Note: the PDK is modified. The flow below ran on IHP SG13G2 with a modified .lib file, in which the cells' delays, pin capacitances and power were randomly rescaled. The results are therefore not those of the original IHP SG13G2. The other PDK files (.lef, .gds, wire RC) are unchanged.

[src/rtl/sevenseg_scan.sv]
`default_nettype none
// +--------------------------------------------------------------------------+
// | sevenseg_scan: time-multiplexed common-anode seven-segment driver with   |
// | per-digit blanking gap, frame-latched shadow inputs and leading-zero     |
// | suppression.                                                             |
// | Revision: 1.0                                                            |
// +--------------------------------------------------------------------------+
module sevenseg_scan #(
  parameter int DIGITS       = 4,
  parameter int DIGIT_CYCLES = 50000,
  parameter int BLANK_CYCLES = 500
) (
  input  logic                  clk,
  input  logic                  rst,
  input  logic [4*DIGITS-1:0]   value_i,
  input  logic [DIGITS-1:0]     dp_i,
  input  logic                  lz_en_i,
  output logic [6:0]            seg_no,
  output logic                  dp_no,
  output logic [DIGITS-1:0]     an_no,
  output logic                  frame_o
);

  localparam int MAX_CYCLES = (DIGIT_CYCLES > BLANK_CYCLES) ? DIGIT_CYCLES : BLANK_CYCLES;
  localparam int CNT_W      = $clog2(MAX_CYCLES + 1);
  localparam int IDX_W      = (DIGITS > 1) ? $clog2(DIGITS) : 1;

  localparam logic [CNT_W-1:0] ON_LAST    = CNT_W'(DIGIT_CYCLES - 1);
  localparam logic [CNT_W-1:0] BLANK_LAST = CNT_W'(BLANK_CYCLES - 1);
  localparam logic [IDX_W-1:0] IDX_LAST   = IDX_W'(DIGITS - 1);

  typedef enum logic [0:0] {
    ST_BLANK = 1'b0,
    ST_ON    = 1'b1
  } state_t;

  state_t                state_q, state_d;
  logic [IDX_W-1:0]      idx_q, idx_d;
  logic [CNT_W-1:0]      cnt_q, cnt_d;
  logic [4*DIGITS-1:0]   shadow_val_q, shadow_val_d;
  logic [DIGITS-1:0]     shadow_dp_q, shadow_dp_d;
  logic                  shadow_lz_q, shadow_lz_d;
  logic [6:0]            seg_q, seg_d;
  logic                  dp_q, dp_d;
  logic [DIGITS-1:0]     an_q, an_d;
  logic                  frame_q, frame_d;

  logic                  load;
  logic                  zero_above;
  logic                  suppress;
  logic [3:0]            nibble;

  function automatic logic [6:0] hex7(input logic [3:0] n);
    case (n)
      4'h0:    hex7 = 7'b1000000;
      4'h1:    hex7 = 7'b1111001;
      4'h2:    hex7 = 7'b0100100;
      4'h3:    hex7 = 7'b0110000;
      4'h4:    hex7 = 7'b0011001;
      4'h5:    hex7 = 7'b0010010;
      4'h6:    hex7 = 7'b0000010;
      4'h7:    hex7 = 7'b1111000;
      4'h8:    hex7 = 7'b0000000;
      4'h9:    hex7 = 7'b0010000;
      4'hA:    hex7 = 7'b0001000;
      4'hB:    hex7 = 7'b0000011;
      4'hC:    hex7 = 7'b1000110;
      4'hD:    hex7 = 7'b0100001;
      4'hE:    hex7 = 7'b0000110;
      default: hex7 = 7'b0001110;
    endcase
  endfunction

  always_comb begin
    state_d      = state_q;
    idx_d        = idx_q;
    cnt_d        = cnt_q + CNT_W'(1);
    shadow_val_d = shadow_val_q;
    shadow_dp_d  = shadow_dp_q;
    shadow_lz_d  = shadow_lz_q;
    load         = 1'b0;

    case (state_q)
      ST_BLANK: begin
        if (cnt_q == BLANK_LAST) begin
          state_d = ST_ON;
          cnt_d   = '0;
          load    = (idx_q == '0);
        end
      end
      default: begin
        if (cnt_q == ON_LAST) begin
          state_d = ST_BLANK;
          cnt_d   = '0;
          idx_d   = (idx_q == IDX_LAST) ? '0 : idx_q + IDX_W'(1);
        end
      end
    endcase

    // Loading bypasses into the output decode so the first lit digit of a
    // frame already reflects the freshly captured inputs.
    if (load) begin
      shadow_val_d = value_i;
      shadow_dp_d  = dp_i;
      shadow_lz_d  = lz_en_i;
    end

    zero_above = 1'b1;
    suppress   = 1'b0;
    for (int k = DIGITS - 1; k >= 0; k--) begin
      zero_above = zero_above & (shadow_val_d[4*k +: 4] == 4'h0);
      if ((k > 0) && (k == int'(idx_d))) begin
        suppress = shadow_lz_d & zero_above;
      end
    end

    nibble  = shadow_val_d[{idx_d, 2'b00} +: 4];
    frame_d = (state_d == ST_BLANK) && (idx_d == '0) && (cnt_d == BLANK_LAST);
    seg_d   = '1;
    dp_d    = 1'b1;
    an_d    = '1;
    if (state_d == ST_ON) begin
      dp_d = ~shadow_dp_d[idx_d];
      if (!suppress) begin
        an_d  = ~(DIGITS'(1) << idx_d);
        seg_d = hex7(nibble);
      end
    end
  end

  always_ff @(posedge clk) begin
    if (rst) begin
      state_q      <= ST_BLANK;
      idx_q        <= '0;
      cnt_q        <= '0;
      shadow_val_q <= '0;
      shadow_dp_q  <= '0;
      shadow_lz_q  <= 1'b0;
      seg_q        <= '1;
      dp_q         <= 1'b1;
      an_q         <= '1;
      frame_q      <= 1'b0;
    end else begin
      state_q      <= state_d;
      idx_q        <= idx_d;
      cnt_q        <= cnt_d;
      shadow_val_q <= shadow_val_d;
      shadow_dp_q  <= shadow_dp_d;
      shadow_lz_q  <= shadow_lz_d;
      seg_q        <= seg_d;
      dp_q         <= dp_d;
      an_q         <= an_d;
      frame_q      <= frame_d;
    end
  end

  assign seg_no  = seg_q;
  assign dp_no   = dp_q;
  assign an_no   = an_q;
  assign frame_o = frame_q;

endmodule
`default_nettype wire

[config.mk]
export PLATFORM = ihp-sg13g2
export DESIGN_NAME = sevenseg_scan
export DESIGN_NICKNAME = d
export VERILOG_FILES = /design/src/rtl/sevenseg_scan.sv
export SDC_FILE = /design/constraint.sdc
export NUM_CORES = 1
export LEC_CHECK = 0
export ABC_CLOCK_PERIOD_IN_PS = 1900
export BUFFER_PORTS_ARGS = -buffer_cell sg13g2_buf_1
export CAP_MARGIN = 15
export CORE_ASPECT_RATIO = 0.9
export CORE_MARGIN = 35
export CORE_UTILIZATION = 26
export CTS_BUF_LIST = sg13g2_buf_8
export CTS_CLUSTER_SIZE = 7
export DETAILED_ROUTE_END_ITERATION = 10
export GPL_TIMING_DRIVEN = 0
export LIB_FILES = /design/modified/sg13g2_stdcell_typ_1p20V_25C.lib
export PLACE_DENSITY = 0.47
export SLEW_MARGIN = 40
export SYNTH_ARGS = -nofsm -noshare
export SYNTH_HDL_FRONTEND = slang
export SYNTH_SLANG_ARGS = --single-unit
[constraint.sdc]
create_clock -name clk -period 1.9 [get_ports clk]
set_clock_uncertainty 0.05 [all_clocks]
set_input_delay 0 -clock clk [delete_from_list [all_inputs] [get_ports clk]]
set_output_delay 0 -clock clk [all_outputs]
set_load 0.05 [all_outputs]
[ihp-sg13g2_excerpts/config.mk]
# Excerpt of ihp-sg13g2/config.mk
# A value set with ?= is a default, which the design's own settings replace.
export DONT_USE_CELLS += \
sg13g2_lgcp_1 \
sg13g2_sighold \
sg13g2_slgcp_1 \
sg13g2_dfrbp_2
export IO_PLACER_V ?= Metal2
export IO_PLACER_H ?= Metal3
export CORE_MARGIN ?= 17.5
export PLACE_DENSITY ?= 0.65
export MIN_ROUTING_LAYER    ?= Metal2
export MAX_ROUTING_LAYER    ?= Metal5
[ihp-sg13g2_excerpts/tech.lef]
# Excerpt of ihp-sg13g2/lef/sg13g2_tech.lef
LAYER Metal2
  TYPE ROUTING ;
  DIRECTION VERTICAL ;
  PITCH 0.48 ;
  WIDTH 0.20 ;
END Metal2
LAYER Metal3
  TYPE ROUTING ;
  DIRECTION HORIZONTAL ;
  PITCH 0.42 ;
  WIDTH 0.20 ;
END Metal3
LAYER Metal4
  TYPE ROUTING ;
  DIRECTION VERTICAL ;
  PITCH 0.48 ;
  WIDTH 0.20 ;
END Metal4
LAYER Metal5
  TYPE ROUTING ;
  DIRECTION HORIZONTAL ;
  PITCH 0.42 ;
  WIDTH 0.20 ;
END Metal5
# Excerpt of ihp-sg13g2/lef/sg13g2_stdcell.lef
SITE CoreSite
  CLASS CORE ;
  SIZE 0.48 BY 3.78 ;
END CoreSite
[ihp-sg13g2_excerpts/setRC.tcl]
# Excerpt of ihp-sg13g2/setRC.tcl
# Resistance in kohm and capacitance in pF, per um of wire. Final timing uses extracted values instead.
set_layer_rc -layer Metal2 -resistance 2.53519E-03 -capacitance 1.69121E-04
set_layer_rc -layer Metal3 -resistance 1.54329E-03 -capacitance 1.82832E-04
set_layer_rc -layer Metal4 -resistance 6.31424E-04 -capacitance 1.66454E-04
set_layer_rc -layer Metal5 -resistance 6.84051E-04 -capacitance 8.57431E-05
set_wire_rc -signal -resistance 2.07259E-03 -capacitance 1.73072E-04
set_wire_rc -clock -resistance 2.48603E-03 -capacitance 1.44812E-04
[ihp-sg13g2_excerpts/modified/cells.lib]
/* modified .lib (not the original values) */
/* Excerpt of the modified library that the flow read. Cells: for some kinds of gate, the type with
   the most instances after synthesis (run 1). Some cells of the worst setup path after synthesis
   (run 1) are included. Some of that path's arcs have their delay table, with only the index points
   near the path's slews and loads. Of an arc's conditions, only those that set its delay on the
   path are kept. Further tables are examples, with their first few index points only. Other cells,
   attributes and tables are omitted. */
/* /design/modified/sg13g2_stdcell_typ_1p20V_25C.lib (modified) */
library (sg13g2_stdcell_typ_1p20V_25C) {
  delay_model : table_lookup;
  capacitive_load_unit (1,pf);
  leakage_power_unit : "1pW";
  time_unit : "1ns";
  voltage_unit : "1V";
  nom_voltage : 1.2;
  power_lut_template (POWER_7x7ds1) {
    variable_1 : input_transition_time;
    variable_2 : total_output_net_capacitance;
  }
  lu_table_template (TIMING_DELAY_7x7ds1) {
    variable_1 : input_net_transition;
    variable_2 : total_output_net_capacitance;
  }
  power_lut_template (passive_POWER_7x1ds1) {
    variable_1 : input_transition_time;
  }
  cell (sg13g2_a21oi_1) {
    area : 9.072;
    cell_leakage_power : 131.649;
    pin (Y) {
      direction : "output";
      function : "!((A1*A2)+B1)";
      max_capacitance : 0.3;
    }
    pin (A1) {
      direction : "input";
      capacitance : 0.00379754;
    }
    pin (A2) {
      direction : "input";
      capacitance : 0.00384236;
    }
    pin (B1) {
      direction : "input";
      capacitance : 0.00362665;
    }
  }
  cell (sg13g2_a22oi_1) {
    area : 10.8486;
    pin (Y) {
      direction : "output";
      function : "!((A1*A2)+(B1*B2))";
      max_capacitance : 0.3;
      timing () {
        related_pin : "A1";
        timing_sense : negative_unate;
        timing_type : combinational;
        when : "(A2 * B1)";
        cell_rise (TIMING_DELAY_7x7ds1) {
          index_1 ("0.0186, 0.0966, 0.174");
          index_2 ("0.001, 0.0234, 0.039");
          values ( \
            "0.0448825, 0.154006, 0.228865", \
            "0.0680832, 0.18165, 0.256819", \
            "0.0818799, 0.204661, 0.280501" \
          );
        }
      }
    }
    pin (A1) {
      direction : "input";
      capacitance : 0.00391055;
    }
    pin (A2) {
      direction : "input";
      capacitance : 0.00390057;
    }
    pin (B1) {
      direction : "input";
      capacitance : 0.00382772;
    }
    pin (B2) {
      direction : "input";
      capacitance : 0.00379939;
    }
  }
  cell (sg13g2_and2_1) {
    area : 9.072;
    cell_leakage_power : 123.849;
    pin (X) {
      direction : "output";
      function : "(A*B)";
      max_capacitance : 0.3;
      timing () {
        related_pin : "A";
        timing_sense : positive_unate;
        timing_type : combinational;
        cell_fall (TIMING_DELAY_7x7ds1) {
          index_1 ("0.0186, 0.0966, 0.174");
          index_2 ("0.001, 0.0234, 0.039");
          values ( \
            "0.0535615, 0.106683, 0.139861", \
            "0.0854406, 0.139887, 0.173198", \
            "0.10531, 0.161279, 0.194787" \
          );
        }
      }
    }
    pin (A) {
      direction : "input";
      capacitance : 0.00246628;
    }
    pin (B) {
      direction : "input";
      capacitance : 0.00246004;
    }
  }
  cell (sg13g2_buf_1) {
    area : 7.2576;
    cell_leakage_power : 108.111;
    pin (X) {
      direction : "output";
      function : "A";
      max_capacitance : 0.3;
    }
    pin (A) {
      direction : "input";
      capacitance : 0.00237656;
    }
  }
  cell (sg13g2_buf_4) {
    area : 14.5152;
    pin (X) {
      direction : "output";
      function : "A";
      max_capacitance : 1.2;
      timing () {
        related_pin : "A";
        timing_sense : positive_unate;
        timing_type : combinational;
        cell_fall (TIMING_DELAY_7x7ds1) {
          index_1 ("0.0966, 0.174");
          index_2 ("0.001, 0.0936");
          values ( \
            "0.10983, 0.181561", \
            "0.136978, 0.211003" \
          );
        }
      }
    }
    pin (A) {
      direction : "input";
      capacitance : 0.00388726;
    }
  }
  cell (sg13g2_dfrbpq_1) {
    area : 48.9888;
    cell_leakage_power : 806.615;
    pin (Q) {
      direction : "output";
      function : "IQ";
      max_capacitance : 0.3;
      timing () {
        related_pin : "CLK";
        timing_sense : non_unate;
        timing_type : rising_edge;
        cell_fall (TIMING_DELAY_7x7ds1) {
          index_1 ("0.0186, 0.0966");
          index_2 ("0.001, 0.0234");
          values ( \
            "0.169714, 0.23003", \
            "0.211083, 0.271538" \
          );
        }
      }
    }
    pin (CLK) {
      direction : "input";
      capacitance : 0.00324053;
      internal_power () {
        rise_power (passive_POWER_7x1ds1) {
          index_1 ("0.0186, 0.0966");
          values ( \
            "0.0104945, 0.0101275" \
          );
        }
      }
    }
    pin (D) {
      direction : "input";
      capacitance : 0.00166096;
    }
    pin (RESET_B) {
      direction : "input";
      capacitance : 0.00595139;
    }
    ff (IQ,IQN) {
      clear : "RESET_B'";
      clocked_on : "CLK";
      next_state : "D";
    }
  }
  cell (sg13g2_inv_1) {
    area : 5.4432;
    cell_leakage_power : 92.6147;
    pin (Y) {
      direction : "output";
      function : "!(A)";
      max_capacitance : 0.3;
      timing () {
        related_pin : "A";
        timing_sense : negative_unate;
        timing_type : combinational;
        cell_rise (TIMING_DELAY_7x7ds1) {
          index_1 ("0.0186, 0.0966, 0.174");
          index_2 ("0.001, 0.0234");
          values ( \
            "0.0152179, 0.0628237", \
            "0.0294767, 0.0942605", \
            "0.0365999, 0.119162" \
          );
        }
      }
    }
    pin (A) {
      direction : "input";
      capacitance : 0.00375636;
    }
  }
  cell (sg13g2_mux2_1) {
    area : 18.144;
    cell_leakage_power : 187.218;
    pin (X) {
      direction : "output";
      function : "(!S*A0)+(S*A1)";
      max_capacitance : 0.3;
      timing () {
        related_pin : "S";
        timing_sense : positive_unate;
        timing_type : combinational;
        when : "(!A0 * A1)";
        cell_fall (TIMING_DELAY_7x7ds1) {
          index_1 ("0.0186, 0.0966");
          index_2 ("0.001, 0.0234");
          values ( \
            "0.134206, 0.215888", \
            "0.172013, 0.253977" \
          );
        }
      }
      internal_power () {
        related_pin : "S";
        rise_power (POWER_7x7ds1) {
          index_1 ("0.0186, 0.0966");
          index_2 ("0.001, 0.0234");
          values ( \
            "0.00744295, 0.00775504", \
            "0.00736805, 0.00766432" \
          );
        }
      }
    }
    pin (A0) {
      direction : "input";
      capacitance : 0.00322544;
    }
    pin (A1) {
      direction : "input";
      capacitance : 0.00334615;
    }
    pin (S) {
      direction : "input";
      capacitance : 0.00585836;
    }
  }
  cell (sg13g2_nand2_1) {
    area : 7.2576;
    cell_leakage_power : 95.0574;
    pin (Y) {
      direction : "output";
      function : "!(A*B)";
      max_capacitance : 0.3;
      internal_power () {
        related_pin : "B";
        rise_power (POWER_7x7ds1) {
          index_1 ("0.0186, 0.0966, 0.174");
          index_2 ("0.001, 0.0234");
          values ( \
            "0.00136189, 0.00146489", \
            "0.00125538, 0.00136985", \
            "0.0013366, 0.0013268" \
          );
        }
      }
    }
    pin (A) {
      direction : "input";
      capacitance : 0.00282821;
    }
    pin (B) {
      direction : "input";
      capacitance : 0.00291856;
    }
  }
  cell (sg13g2_nand3_1) {
    area : 9.072;
    pin (Y) {
      direction : "output";
      function : "!(A*B*C)";
      max_capacitance : 0.3;
      timing () {
        related_pin : "C";
        timing_sense : negative_unate;
        timing_type : combinational;
        cell_fall (TIMING_DELAY_7x7ds1) {
          index_1 ("0.0186, 0.0966");
          index_2 ("0.001, 0.0234");
          values ( \
            "0.0594371, 0.200214", \
            "0.0862086, 0.232714" \
          );
        }
      }
    }
    pin (A) {
      direction : "input";
      capacitance : 0.00282217;
    }
    pin (B) {
      direction : "input";
      capacitance : 0.0029493;
    }
    pin (C) {
      direction : "input";
      capacitance : 0.00291959;
    }
  }
  cell (sg13g2_nor2_1) {
    area : 7.2576;
    cell_leakage_power : 72.1434;
    pin (Y) {
      direction : "output";
      function : "!(A+B)";
      max_capacitance : 0.3;
    }
    pin (A) {
      direction : "input";
      capacitance : 0.00276702;
    }
    pin (B) {
      direction : "input";
      capacitance : 0.00265634;
    }
  }
  cell (sg13g2_nor4_2) {
    area : 21.7728;
    pin (Y) {
      direction : "output";
      function : "!(A+B+C+D)";
      max_capacitance : 0.6;
      timing () {
        related_pin : "B";
        timing_sense : negative_unate;
        timing_type : combinational;
        cell_rise (TIMING_DELAY_7x7ds1) {
          index_1 ("0.0186, 0.0966");
          index_2 ("0.001, 0.0468, 0.078");
          values ( \
            "0.130874, 0.468887, 0.695839", \
            "0.16208, 0.501727, 0.729133" \
          );
        }
      }
    }
    pin (A) {
      direction : "input";
      capacitance : 0.00524058;
    }
    pin (B) {
      direction : "input";
      capacitance : 0.00520262;
    }
    pin (C) {
      direction : "input";
      capacitance : 0.00516157;
    }
    pin (D) {
      direction : "input";
      capacitance : 0.00503591;
    }
  }
  cell (sg13g2_o21ai_1) {
    area : 9.072;
    cell_leakage_power : 110.177;
    pin (Y) {
      direction : "output";
      function : "!((A1+A2)*B1)";
      max_capacitance : 0.3;
      timing () {
        related_pin : "A2";
        timing_sense : negative_unate;
        timing_type : combinational;
        cell_rise (TIMING_DELAY_7x7ds1) {
          index_1 ("0.0186, 0.0966");
          index_2 ("0.001, 0.0234");
          values ( \
            "0.0608232, 0.225019", \
            "0.0914133, 0.262072" \
          );
        }
      }
    }
    pin (A1) {
      direction : "input";
      capacitance : 0.00387728;
    }
    pin (A2) {
      direction : "input";
      capacitance : 0.00384169;
    }
    pin (B1) {
      direction : "input";
      capacitance : 0.00369107;
    }
  }
  cell (sg13g2_or3_1) {
    area : 12.7008;
    cell_leakage_power : 186.542;
    pin (X) {
      direction : "output";
      function : "(A+B+C)";
      max_capacitance : 0.3;
      timing () {
        related_pin : "A";
        timing_sense : positive_unate;
        timing_type : combinational;
        cell_rise (TIMING_DELAY_7x7ds1) {
          index_1 ("0.0186, 0.0966");
          index_2 ("0.001, 0.0234");
          values ( \
            "0.0535818, 0.109724", \
            "0.0875169, 0.143986" \
          );
        }
      }
    }
    pin (A) {
      direction : "input";
      capacitance : 0.00241263;
    }
    pin (B) {
      direction : "input";
      capacitance : 0.0023507;
    }
    pin (C) {
      direction : "input";
      capacitance : 0.00223486;
    }
  }
  cell (sg13g2_tiehi) {
    area : 7.2576;
    cell_leakage_power : 51.0982;
    pin (L_HI) {
      direction : "output";
      function : "1";
    }
  }
  cell (sg13g2_xnor2_1) {
    area : 14.5152;
    cell_leakage_power : 151.918;
    pin (Y) {
      direction : "output";
      function : "!(A^B)";
      max_capacitance : 0.3;
      timing () {
        related_pin : "A";
        timing_sense : non_unate;
        timing_type : combinational;
        cell_rise (TIMING_DELAY_7x7ds1) {
          index_1 ("0.0186, 0.0966, 0.174");
          index_2 ("0.001, 0.0234, 0.039");
          values ( \
            "0.0467806, 0.160317, 0.237658", \
            "0.0704665, 0.187981, 0.265636", \
            "0.0851806, 0.211876, 0.290201" \
          );
        }
      }
    }
    pin (A) {
      direction : "input";
      capacitance : 0.00708346;
    }
    pin (B) {
      direction : "input";
      capacitance : 0.00641127;
    }
  }
}
# results with the modified .lib
After elaboration in Yosys (flattened, before gate mapping)

Memory sizes are Yosys's and may differ from the RTL's. A register that Yosys moved wholly into a read port is not among the register bits.
Cells that the tools add are included.
W data, S select, Z words.

Flip-flop bits (word level): 46
Word-level logic and storage cells: 58
Input port bits: 23
ROM bits: 112
Memories: 1

Memories:

| memory           | depth | bits a word | read ports | clocked after Yosys merged registers in | write ports | RTL line | source |
|---|---|---|---|---|---|---|---|
| (name not given) | 16    | 7           | 1          | 1                                       | 0           | 54       | `case (n)` |

Equal/unequal tests: 7
Reduce and logical (&&, ||, !) cells: 9
Muxes and demuxes: 19
Magnitude comparators: 1
Bitwise logic cells: 8
Add/sub/neg operators: 2
Shift operators: 2

Operators with widths:

| kind                    | count |
|---|---|
| $mux W16                | 4 |
| $eq A16 B9 Y1 const B   | 2 |
| $add A16 B1 Y16 const B | 1 |
| $eq A16 B16 Y1 const B  | 1 |
| $shiftx A16 B5 Y4       | 1 |
| $logic_not A4 Y1        | 3 |
| $mux W1                 | 10 |
| $mux W2                 | 3 |
| $and A1 B1 Y1           | 5 |
| $eq A2 B2 Y1 const A    | 2 |
| $logic_not A2 Y1        | 2 |
| $mux W4                 | 1 |
| $not A4 Y4              | 1 |
| $shl A1 B2 Y4 const A   | 1 |
| $lt A2 B3 Y1 const B    | 1 |
| $reduce_or A3 Y1        | 1 |
| $add A2 B1 Y2 const B   | 1 |
| $bmux W1 S2             | 1 |
| $eq A1 B2 Y1 const A    | 1 |
| $eq A2 B2 Y1 const B    | 1 |
| $logic_and A1 B1 Y1     | 2 |
| $not A1 Y1              | 2 |
| $reduce_or A2 Y1        | 1 |

Logic depth before layout (Yosys ltp)

Gate-level depths: netlist (run 1).

Word-level depth: 10
Depth in mapped cells: 12

Least setup slack after synthesis (run 1)

Ideal clock, no wire load.

Path type: register -> register
From: reg cnt_q[11]
To: reg seg_q[0], in the netlist seg_no[0]
Arrival time: 1.754 ns
Required time: 1.696 ns
Stages on the path, launching flop included: 12
Path slack: -0.057 ns
Cell sequence: dfrbpq_1 -> nor4_2 -> and3_2 -> nand4_1 -> buf_4 -> mux2_1 -> a22oi_1 -> nand3_1 -> buf_4 -> and2_1 -> o21ai_1 -> nand4_1

Longest elaborated chain between the ends: 10

RTL lines:

| what                                            | RTL line | source |
|---|---|---|
| from (decl)                                     | 39       | `logic [CNT_W-1:0] cnt_q, cnt_d;` |
| from (signal assigned)                          | 146      | `cnt_q <= cnt_d;` |
| $eq A16 B9 Y1                                   | 85       | `if (cnt_q == BLANK_LAST) begin` |
| $mux W1                                         | 85       |  |
| $mux W1                                         | 83       | `case (state_q)` |
| $mux W16                                        | 102      | `if (load) begin` |
| $logic_not A4 Y1                                | 111      | `zero_above = zero_above & (shadow_val_d[4*k +: 4] == 4'h0);` |
| $and A1 B1 Y1 (on tied branches)                | 113, 111 |  |
| $mux W1, or another cell as far along           | 112      | `if ((k > 0) && (k == int'(idx_d))) begin` |
| $mux W1 / $and A1 B1 Y1 (equally long branches) | 112, 113 |  |
| $mux W1                                         | 112      |  |
| $reduce_or A3 Y1 (no line)                      | n/a      |  |
| to (decl)                                       | 43       | `logic [6:0] seg_q, seg_d;` |

Several ways; a longest one is shown, not always the timed one.
A chain may end at the register's enable or synchronous reset.

Worst setup path after layout (run 1)

From: reg cnt_q[10]
To: reg seg_q[0], in the netlist seg_no[0]

Same word-level chain as after synthesis.

Use of the excerpt's cells after synthesis (run 1)

Cells by type:

| cell                          | count | area (µm²) |
|---|---|---|
| dfrbpq_1                      | 53    | 2596.4 |
| nand2_1                       | 50    | 362.9 |
| nor2_1                        | 28    | 203.2 |
| a21oi_1                       | 22    | 199.6 |
| mux2_1                        | 18    | 326.6 |
| o21ai_1                       | 16    | 145.2 |
| buf_1                         | 15    | 108.9 |
| nand3_1                       | 14    | 127.0 |
| xnor2_1                       | 10    | 145.2 |
| and2_1                        | 8     | 72.6 |
| inv_1                         | 7     | 38.1 |
| a22oi_1                       | 5     | 54.2 |
| nor4_2                        | 3     | 65.3 |
| buf_4                         | 2     | 29.0 |
| or3_1                         | 1     | 12.7 |
| tiehi                         | 1     | 7.3 |
| types not in the excerpt (16) | 84    | 952.6 |
| all cells                     | 337   | 5446.6 |

Worst setup path after synthesis (run 1), arc by arc

Ideal clock, no wire load.

Path type: register -> register
Clock arrival at the launching flip-flop: 0.0000 ns

Arc by arc:

| cell     | arc      | edges        | slew at the input (ns) | fanout | output load (pF) | arc delay (ns) |
|---|---|---|---|---|---|---|
| dfrbpq_1 | CLK -> Q | rise -> fall | 0.0000                 | 4      | 0.0180           | 0.2056 |
| nor4_2   | B -> Y   | fall -> rise | 0.0696                 | 6      | 0.0160           | 0.2623 |
| and3_2   | C -> X   | rise -> rise | 0.2423                 | 4      | 0.0117           | 0.2044 |
| nand4_1  | D -> Y   | rise -> fall | 0.0509                 | 1      | 0.0037           | 0.1200 |
| buf_4    | A -> X   | fall -> fall | 0.1210                 | 6      | 0.0317           | 0.1424 |
| mux2_1   | S -> X   | fall -> fall | 0.0461                 | 2      | 0.0065           | 0.1677 |
| a22oi_1  | A1 -> Y  | fall -> rise | 0.0558                 | 1      | 0.0030           | 0.0661 |
| nand3_1  | C -> Y   | rise -> fall | 0.0592                 | 4      | 0.0119           | 0.1432 |
| buf_4    | A -> X   | fall -> fall | 0.1313                 | 10     | 0.0270           | 0.1424 |
| and2_1   | A -> X   | fall -> fall | 0.0429                 | 2      | 0.0072           | 0.0784 |
| o21ai_1  | A2 -> Y  | fall -> rise | 0.0333                 | 2      | 0.0061           | 0.1043 |
| nand4_1  | C -> Y   | rise -> fall | 0.1044                 | 1      | 0.0017           | 0.1166 |

Arrival time: 1.7538 ns
Required time: 1.6965 ns
Path slack: -0.0573 ns

# results with the modified .lib
==> impl_metrics.env, run 1 <==
export IMPL_ys_warn_count=1
export IMPL_antennaDiodeCount=0
export IMPL_cpMostUsedCell="nand4_1"
export IMPL_arrival_ns=2.15
export IMPL_die_height_um=207
export IMPL_path_buf_inv=3
export IMPL_powerDensity_nw_per_um2=271
export IMPL_clockRootBuffer="buf_8"
export IMPL_hold_path_class="input port to flip-flop"
export IMPL_drtPass1Iterations=4
export IMPL_fin_ws_ns=-0.229
export IMPL_clock_sinks=53
export IMPL_drv_cap=0
export IMPL_setup_tns_final_ns=-1.97
export IMPL_ys_flop_type="dfrbpq_1"
export IMPL_critPathKind="flip-flop to flip-flop"
export IMPL_seq_area_um2=2620
export IMPL_drv_fanout=0
export IMPL_cts_tree="done"
export IMPL_max_freq_mhz=470
export IMPL_multi_input_area_um2=2760
export IMPL_h_tree_depth=3
export IMPL_syn_avg_cell_area_um2=16.2
export IMPL_power_leakage_uw=0.747
export IMPL_route_vias_total=2965
export IMPL_core_um2=20100
export IMPL_synth_cell_area_um2=5450
export IMPL_drive_above_1_share_pct=15.6
export IMPL_fillCellCount=1312
export IMPL_initial_core_util_pct=27.1
export IMPL_ant_nets=0
export IMPL_p_total_uw=2030
export IMPL_path_cells="nor4_2 -> and3_2 -> nand4_1 -> buf_4 -> buf_8 -> mux2_1 -> a221oi_1 -> nor2b_2 -> buf_2 -> nand3_1 -> nand4_1"
export IMPL_path_max_fanout=5
export IMPL_die_w_um=223
export IMPL_endpoint_kind="flip-flop"
export IMPL_drtIter0Drc=155
export IMPL_max_slew_margin_pct=89.1
export IMPL_io_buffers=34
export IMPL_grt_pass1_vias=3006
export IMPL_max_stage_delay_ns=0.26
export IMPL_violations="negative setup slack"
export IMPL_hpwl_um=9750
export IMPL_final_common_cell="buf_1"
export IMPL_worst_pin_slew_ns=0.273
export IMPL_ys_seq_elements=53
export IMPL_avgRoutedWirePerCell_um=25.2
export IMPL_overflow=0
export IMPL_period_share_pct=112
export IMPL_final_nets=555
export IMPL_min_period_ns=2.13
export IMPL_cts_made_buffers=9
export IMPL_cts_buffer_depth=2
export IMPL_yosysSeqAreaShare_pct=47.7
export IMPL_viasPerCell=5.52
export IMPL_core_rowCount=35
export IMPL_die_area_um2=46100
export IMPL_setup_viol=12
export IMPL_netlist_cell_type_count=32
export IMPL_grt_max_degree=9
export IMPL_grtUsageTotal_pct=3.92
export IMPL_area_growth_pct=37.7
export IMPL_layout_common_cells="111 x buf_1, 53 x tiehi, 47 x nand2_1"
export IMPL_finalMaxSlewViolations=0
export IMPL_rsz0062_at_grt="yes"
export IMPL_status="finished, violations left"
export IMPL_crit_path_start_kind="flip-flop"
export IMPL_ioPinCount=36
export IMPL_peakVddDrop_mv=2.75
export IMPL_finalHoldViolCount=0
export IMPL_clock_latency_ns=0.21
export IMPL_r2r_setup_slack_ns=-0.23
export IMPL_path_delay_family="simple AND/OR/NAND/NOR gates"
export IMPL_nWellTaps=0
export IMPL_drc=0
export IMPL_grt_pass1_wl_um=20100
export IMPL_critPathSlowestCell="nor2b_2"
export IMPL_cts_clk_slew_worst_paths_ns=0.04
export IMPL_place_congestion=0.502
export IMPL_totalWireLength_um=13500
export IMPL_synthCells=337
export IMPL_antenna_found_initial=0
export IMPL_worstPathRequired_ns=1.92
[path summary, 6_finish.rpt]
| check | from | to | cells past startpoint |
|---|---|---|---|
| setup reg to reg | cnt_q[10]$_SDFF_PP0_ | seg_no[0]$_SDFF_PP1_ | 11 |
| setup / recovery | cnt_q[10]$_SDFF_PP0_ | seg_no[0]$_SDFF_PP1_ | 11 |
| hold reg to reg | shadow_lz_q$_SDFF_PP0_ | shadow_lz_q$_SDFF_PP0_ | 2 |
| hold / removal | rst | cnt_q[14]$_SDFF_PP0_ | 2 |
[per-stage QoR]
step	util [%]	setup WS (ns)	cells	hold WS (ns)	instance area (um^2)
final	37.3	-0.229	537	0.0362	7500
after CTS	35.6	-0.178	506	0.0242	7170
after detailed placement	30.8	-0.717	438	0.136	6190
after global routing	37.3	-0.335	537	0.0561	7500
after floorplan	-	-0.0293	389	0.0608	5840
after global placement	30.2	-0.516	423	0.129	6080
[worst register-to-register path, stage by stage (launching register included)]
cell,delay (ns)
dfrbpq_2,0.21
nor4_2,0.22
and3_2,0.19
nand4_1,0.14
buf_4,0.16
buf_8,0.10
mux2_1,0.17
a221oi_1,0.15
nor2b_2,0.26
buf_2,0.16
nand3_1,0.12
nand4_1,0.08
[layer usage]
layer / wire [um] / GRT usage (%) / vias up
Metal1: - / - / 1554
Metal2: 6810 / 8.93 / 1353
Metal3: 6450 / 6.91 / 58
Metal4: 291 / 0.0189 / 0
Metal5: 0 / 0 / -
[timing repair]
item	in CTS	in global routing
gates cloned	0	0
hold buffers	16	0
gates resized for setup	48	21
endpoints found under the setup margin	26	24
endpoints found under the hold margin	16	0
setup buffers	39	33
pin swaps	25	34
[where the power goes]
group | switching (uW) | internal, uW
clock | 337 | 225
sequential | 4.34 | 1400
combinational | 37.6 | 21.1
[sequential cells by signal, indices dropped and copies added (netlist names)]
signal        count
cnt_q            16
shadow_lz_q       1
an_no             4
state_q           1
seg_no            7
frame_o           1
shadow_val_q     16
dp_no             1
idx_q             2
shadow_dp_q       4
[cells in the mapped netlist (10+ instances only)]
master | n | area (um^2)
nand2_1 | 50 | 363
buf_1 | 15 | 109
o21ai_1 | 16 | 145
nor3_1 | 15 | 136
nand3_1 | 14 | 127
nor2b_1 | 11 | 99.8
xnor2_1 | 10 | 145
dfrbpq_1 | 53 | 2600
nand2b_1 | 10 | 90.7
nor2_1 | 28 | 203
a21oi_1 | 22 | 200
mux2_1 | 18 | 327
[layout make-up]
class / instances / share of cell area [%]
inverter: 7 / 0.508
buffer: 18 / 2.30
sequential: 53 / 34.9
tie: 53 / 5.13
multi-input combinational: 255 / 36.8
timing repair buffer: 135 / 16.9
clock buffer: 9 / 2.83
clock inverter: 7 / 0.508
[kinds of logic (layout without fill, tap and decap cells)]
logic type	after synthesis	in the layout	share of synthesized area (%)
AND/OR/NAND/NOR	170	170	28.1
flip-flops	53	53	47.7
AO/OA/AOI/OAI	48	48	8.66
buffers and inverters	28	176	3.90
multiplexers	19	19	6.70
XOR/XNOR	18	18	4.80
other	1	53	0.133
(Power assumes the default switching activity.)
==> run 2: changes to the inputs <==
--- a/config.mk
+++ b/config.mk
@@ -8,6 +8,8 @@
 export ABC_CLOCK_PERIOD_IN_PS = 1900
 export BUFFER_PORTS_ARGS = -buffer_cell sg13g2_buf_1
 export CAP_MARGIN = 15
+export CELL_PAD_IN_SITES_DETAIL_PLACEMENT = 0
+export CELL_PAD_IN_SITES_GLOBAL_PLACEMENT = 1
 export CORE_ASPECT_RATIO = 0.9
 export CORE_MARGIN = 35
 export CORE_UTILIZATION = 26
@@ -16,7 +18,7 @@
 export DETAILED_ROUTE_END_ITERATION = 10
 export GPL_TIMING_DRIVEN = 0
 export LIB_FILES = /design/modified/sg13g2_stdcell_typ_1p20V_25C.lib
-export PLACE_DENSITY = 0.47
+export PLACE_DENSITY = 0.56
 export SLEW_MARGIN = 40
 export SYNTH_ARGS = -nofsm -noshare
 export SYNTH_HDL_FRONTEND = slang
==> constraint.sdc (replaced) <==
create_clock -name clk -period 1.9 [get_ports clk]
set_clock_uncertainty 0.05 [all_clocks]
set_input_delay 0.19 -clock clk [delete_from_list [all_inputs] [get_ports clk]]
set_output_delay 0.19 -clock clk [all_outputs]
set_load 0.05 [all_outputs]
# results with the modified .lib
==> run 2 against run 1 <==
Net effect: the flow still finishes with violations (negative setup slack); die area unchanged; sequential cell count did not move; non-clock buffer count fell by 32; largest cell class unchanged.
==> impl_metrics.env, run 2 (synthesis gave the netlist of run 1 again) <==
export IMPL_critPathKind="flip-flop to flip-flop"
export IMPL_dp_cells=438
export IMPL_placed_cell_area_um2=6190
export IMPL_r2r_start="cnt_q[5]$_SDFF_PP0_"
export IMPL_worstPathRequired_ns=1.89
export IMPL_endpoint_kind="flip-flop"
export IMPL_drc=0
export IMPL_antennaDiodeCount=0
export IMPL_cpMostUsedCell="buf_8"
export IMPL_drtPass1Iterations=4
export IMPL_viasPerCell=5.47
export IMPL_totalWireLength_um=12700
export IMPL_route_vias_total=2764
export IMPL_final_nets=523
export IMPL_max_stage_delay_ns=0.28
export IMPL_grtUsageTotal_pct=3.68
export IMPL_period_share_pct=113
export IMPL_seq_area_um2=2610
export IMPL_rsz0062_at_grt="yes"
export IMPL_setup_viol=13
export IMPL_grt_pass1_wl_um=19000
export IMPL_path_delay_family="buffers and inverters"
export IMPL_finalHoldViolCount=0
export IMPL_hold_path_class="input port to flip-flop"
export IMPL_path_cells="nand2_1 -> nor4_2 -> nand4_1 -> buf_4 -> buf_4 -> buf_8 -> buf_16 -> mux2_1 -> nand2b_1 -> o21ai_1 -> a21oi_2 -> buf_8 -> buf_8 -> o21ai_1"
export IMPL_cts_clk_slew_worst_paths_ns=0.04
export IMPL_drv_cap=0
export IMPL_grt_pass1_vias=2874
export IMPL_fin_ws_ns=-0.250
export IMPL_core_um2=20100
export IMPL_die_area_um2=46100
export IMPL_place_congestion=0.507
export IMPL_min_period_ns=2.15
export IMPL_startpoint="cnt_q[5]$_SDFF_PP0_"
export IMPL_die_w_um=223
export IMPL_h_tree_depth=3
export IMPL_fillCellCount=1344
export IMPL_drtIter0Drc=116
export IMPL_layout_common_cells="95 x buf_1, 53 x tiehi, 49 x nand2_1"
export IMPL_drv_fanout=0
export IMPL_clock_latency_ns=0.21
export IMPL_max_freq_mhz=465
export IMPL_ioPinCount=36
export IMPL_path_buf_inv=6
export IMPL_finalMaxSlewViolations=0
export IMPL_final_common_cell="buf_1"
export IMPL_min_from="dp_i[3]"
export IMPL_stdcell_count=505
export IMPL_clock_sinks=53
export IMPL_power_leakage_uw=0.760
export IMPL_arrival_ns=2.14
export IMPL_io_buffers=34
export IMPL_die_height_um=207
export IMPL_dp_slack_ns=-0.724
export IMPL_critPathSlowestCell="dfrbpq_1"
export IMPL_antenna_found_initial=0
export IMPL_violations="negative setup slack"
export IMPL_worst_pin_slew_ns=0.295
export IMPL_grt_max_degree=9
export IMPL_area_growth_pct=31.0
export IMPL_r2r_setup_slack_ns=-0.25
export IMPL_cts_tree="done"
export IMPL_ant_nets=0
export IMPL_cts_buffer_depth=2
export IMPL_nWellTaps=0
export IMPL_avgRoutedWirePerCell_um=25.2
export IMPL_max_slew_margin_pct=88.2
export IMPL_hpwl_um=9700
export IMPL_powerDensity_nw_per_um2=282
export IMPL_peakVddDrop_mv=5.74
export IMPL_fin_area_um2=7130
export IMPL_crit_path_start_kind="flip-flop"
export IMPL_core_rowCount=35
export IMPL_multi_input_area_um2=2720
export IMPL_overflow=0
export IMPL_status="finished, violations left"
export IMPL_drive_above_1_share_pct=14.3
export IMPL_path_max_fanout=8
export IMPL_cts_made_buffers=9
export IMPL_initial_core_util_pct=27.1
export IMPL_clockRootBuffer="buf_8"
-- run 2: worst min-delay path: stages --
cell	delay, ns
buf_1	0.06
nand2_1	0.04
a21oi_1	0.04
-- run 2: timing repair --
| item | in CTS | in global routing |
|---|---|---|
| setup endpoints to repair | 26 | 23 |
| pin swaps | 31 | 23 |
| setup buffers | 33 | 22 |
| gates resized for setup | 44 | 17 |
| hold endpoints to repair | 0 | 0 |
| hold buffers | 0 | 0 |
-- run 2: final cells by class --
class	count	area share, %
Multi-Input combinational cell	255	38.1
Sequential cell	53	36.6
Timing Repair Buffer	103	13.1
Tie cell	53	5.39
Clock buffer	9	2.98
Buffer	18	2.67
Clock inverter	7	0.534
Inverter	7	0.534
-- run 2: final timing paths --
path	to	cells after the start
worst max-delay path	an_no[0]$_SDFF_PP1_	14
worst min-delay path	shadow_dp_q[3]$_SDFF_PP0_	3
worst max register to register	an_no[0]$_SDFF_PP1_	14
worst min register to register	shadow_lz_q$_SDFF_PP0_	2
-- run 2: stage by stage --
step	TNS, ns	hold slack (ns)	utilization, %	total power [uW]
after floorplan	-0.0493	0.241	-	1450
after global placement	-9.84	0.255	30.2	1460
final	-2.61	0.109	35.4	2010
after detailed placement	-10.47	0.258	30.8	1470
after global routing	-4.28	0.106	35.4	2080
after CTS	-1.93	0.0929	34.2	2030
-- run 2: where the power goes --
group | total [uW] | internal, uW | switching (uW)
clock | 557 | 225 | 331
sequential | 1410 | 1400 | 4.18
combinational | 45.1 | 9.91 | 35.2
-- run 2: per-layer routing --
layer   routed length (um)  global-route usage (%)
Metal2                6230                    8.00
Metal3                6310                    6.82
Metal4                 208                       0
Metal5                   0                       0
==> run 3: changes to the inputs <==
--- a/config.mk
+++ b/config.mk
@@ -5,9 +5,10 @@
 export SDC_FILE = /design/constraint.sdc
 export NUM_CORES = 1
 export LEC_CHECK = 0
+export ABC_AREA = 1
 export ABC_CLOCK_PERIOD_IN_PS = 1900
 export BUFFER_PORTS_ARGS = -buffer_cell sg13g2_buf_1
-export CAP_MARGIN = 15
+export CAP_MARGIN = 30
 export CELL_PAD_IN_SITES_DETAIL_PLACEMENT = 0
 export CELL_PAD_IN_SITES_GLOBAL_PLACEMENT = 1
 export CORE_ASPECT_RATIO = 0.9
@@ -18,7 +19,7 @@
 export DETAILED_ROUTE_END_ITERATION = 10
 export GPL_TIMING_DRIVEN = 0
 export LIB_FILES = /design/modified/sg13g2_stdcell_typ_1p20V_25C.lib
-export PLACE_DENSITY = 0.56
+export PLACE_DENSITY = 0.57
 export SLEW_MARGIN = 40
 export SYNTH_ARGS = -nofsm -noshare
 export SYNTH_HDL_FRONTEND = slang
# results with the modified .lib
==> run 3 against run 2 <==
Net effect: the flow still finishes with violations (negative setup slack); final cell count is 1.6% higher; combinational power is 3% lower; sequential share of layout area is 1.7 points higher; critical path type unchanged; critical endpoint is now seg_no[4]$_SDFF_PP1_.
==> impl_metrics.env, run 3 <==
export IMPL_synth_cell_area_um2=5210
export IMPL_postLayoutCoreUtil_pct=35.7
export IMPL_path_max_fanout=7
export IMPL_yosysSeqAreaShare_pct=49.8
export IMPL_critPathKind="flip-flop to flip-flop"
export IMPL_netlist_cell_type_count=34
export IMPL_io_buffers=34
export IMPL_finalHoldViolCount=0
export IMPL_synth_top_cell_area_share_pct=49.8
export IMPL_cts_buffer_depth=2
export IMPL_fin_ws_ns=-0.186
export IMPL_grtUsageTotal_pct=3.38
export IMPL_place_congestion=0.479
export IMPL_clockRootBuffer="buf_8"
export IMPL_wl_metal2_um=5800
export IMPL_synth_most_common_cell="nand2_1"
export IMPL_initial_core_util_pct=27.3
export IMPL_powerDensity_nw_per_um2=291
export IMPL_synthCells=361
export IMPL_violations="negative setup slack"
export IMPL_nWellTaps=0
export IMPL_hpwl_um=8760
export IMPL_drc=0
export IMPL_placed_cell_area_um2=5890
export IMPL_layout_common_cells="81 x buf_1, 70 x nand2_1, 53 x tiehi"
export IMPL_status="finished, violations left"
export IMPL_clock_sinks=53
export IMPL_cts_tree="done"
export IMPL_die_w_um=219
export IMPL_final_common_cell="buf_1"
export IMPL_ant_nets=0
export IMPL_p_total_uw=1980
export IMPL_antennaDiodeCount=0
export IMPL_wl_metal4_um=173
export IMPL_totalWireLength_um=11500
export IMPL_worst_pin_slew_ns=0.299
export IMPL_endpoint_kind="flip-flop"
export IMPL_min_period_ns=2.09
export IMPL_route_vias_total=2547
export IMPL_highest_layer="Metal4"
export IMPL_wl_metal3_um=5540
export IMPL_peakVddDrop_mv=10.6
export IMPL_critPathSlowestCell="nand3_1"
export IMPL_overflow=0
export IMPL_stdcell_count=513
export IMPL_ioPinCount=36
export IMPL_synthTopCellsByCount="86 x nand2_1, 53 x dfrbpq_1, 46 x inv_1"
export IMPL_synth_top_cell_by_area="dfrbpq_1"
export IMPL_die_area_um2=44800
export IMPL_avgRoutedWirePerCell_um=22.4
export IMPL_area_growth_pct=30.9
export IMPL_max_slew_margin_pct=88.1
export IMPL_path_cells="nand2_2 -> nor3_2 -> nand3_1 -> buf_4 -> buf_16 -> buf_8 -> nand2_1 -> o21ai_1 -> buf_1 -> nand2_2 -> nand3_1 -> nor2_2 -> buf_1 -> a21oi_1 -> nand2_1"
export IMPL_final_nets=535
export IMPL_arrival_ns=2.11
export IMPL_viasPerCell=4.96
export IMPL_cts_made_buffers=9
export IMPL_ys_seq_elements=53
export IMPL_clock_latency_ns=0.20
export IMPL_grt_pass1_wl_um=17200
export IMPL_drtIter0Drc=74
export IMPL_finalMaxSlewViolations=0
export IMPL_cts_clk_slew_worst_paths_ns=0.04
export IMPL_r2r_setup_slack_ns=-0.19
export IMPL_ys_flop_type="dfrbpq_1"
export IMPL_drv_cap=0
export IMPL_synth_area_top_cells="dfrbpq_1 50%, nand2_1 12%, nor2_1 5.0%, inv_1 4.8%, nand3_1 4.2%"
export IMPL_max_freq_mhz=479
export IMPL_crit_path_start_kind="flip-flop"
export IMPL_rsz0062_at_grt="yes"
export IMPL_power_leakage_uw=0.720
export IMPL_fin_area_um2=6820
export IMPL_max_stage_delay_ns=0.26
export IMPL_h_tree_depth=3
export IMPL_syn_avg_cell_area_um2=14.4
export IMPL_antenna_found_initial=0
export IMPL_grt_max_degree=9
export IMPL_drtPass1Iterations=4
export IMPL_drv_fanout=0
export IMPL_drive_above_1_share_pct=19.1
export IMPL_ys_warn_count=1
export IMPL_worstPathRequired_ns=1.92
export IMPL_dp_cells=454
export IMPL_core_rowCount=34
export IMPL_period_share_pct=110
export IMPL_hold_path_class="input port to flip-flop"
export IMPL_core_um2=19100
export IMPL_die_height_um=204
export IMPL_grt_pass1_vias=2578
export IMPL_setup_viol=11
## run 3: per-stage QoR
step / setup WS, ns / TNS, ns / hold slack [ns]
finish: -0.186 / -1.56 / 0.134
global route: -0.352 / -3.71 / 0.132
CTS: -0.171 / -1.23 / 0.124
detailed placement: -0.888 / -10.60 / 0.263
global placement: -0.338 / -3.22 / 0.259
floorplan: 0.136 / 0 / 0.248
## run 3: power breakdown
group	switching [uW]	total [uW]	internal, uW
logic	34.1	43.9	9.76
registers	3.05	1410	1400
clock network	313	534	220
## run 3: kinds of logic (layout without fill, tap and decap cells)
family	Yosys count	after routing	synth area share (%)
XOR/XNOR	8	8	2.23
flip-flops	53	53	49.8
AO/OA/AOI/OAI	26	26	4.87
AND/OR/NAND/NOR	208	208	33.8
other	1	53	0.139
buffers and inverters	60	160	7.38
multiplexers	5	5	1.74
## run 3: final cells by class
type / instances / area (um^2)
Buffer: 8 / 136
Clock buffer: 9 / 212
Clock inverter: 3 / 16.3
Fill cell: 1317 / 12300
Inverter: 51 / 294
Multi-Input combinational cell: 247 / 2340
Sequential cell: 53 / 2620
Tie cell: 53 / 385
Timing Repair Buffer: 89 / 827
## run 3: timing repair
| item | 4_1_cts | 5_1_grt |
|---|---|---|
| setup endpoints to repair | 23 | 15 |
| gates resized for setup | 40 | 21 |
| hold buffers | 0 | 0 |
| pin swaps | 22 | 16 |
| setup buffers | 39 | 9 |
## run 3: layer usage
metal   vias to the layer above  global-route usage (%)
Metal1                     1422                       -
Metal2                     1089                    7.49
Metal5                        -                       0
Metal4                        0                       0
Metal3                       36                    6.16
## run 3: path summary, 6_finish.rpt
check / start / cells past startpoint / endpoint
hold / removal: value_i[1] / 3 / shadow_val_q[1]$_SDFF_PP0_
setup reg to reg: cnt_q[8]$_SDFF_PP0_ / 15 / seg_no[4]$_SDFF_PP1_
setup / recovery: cnt_q[8]$_SDFF_PP0_ / 15 / seg_no[4]$_SDFF_PP1_
hold reg to reg: shadow_val_q[6]$_SDFF_PP0_ / 2 / shadow_val_q[6]$_SDFF_PP0_
## run 3: worst max-delay path: cells and delay by family, from the launching register on
kind                   cells  cell delay, ns
buffers and inverters      5            0.54
AOI/OAI and AO/OA          2            0.13
and+or+nand+nor            8            1.00
DFF                        1            0.25
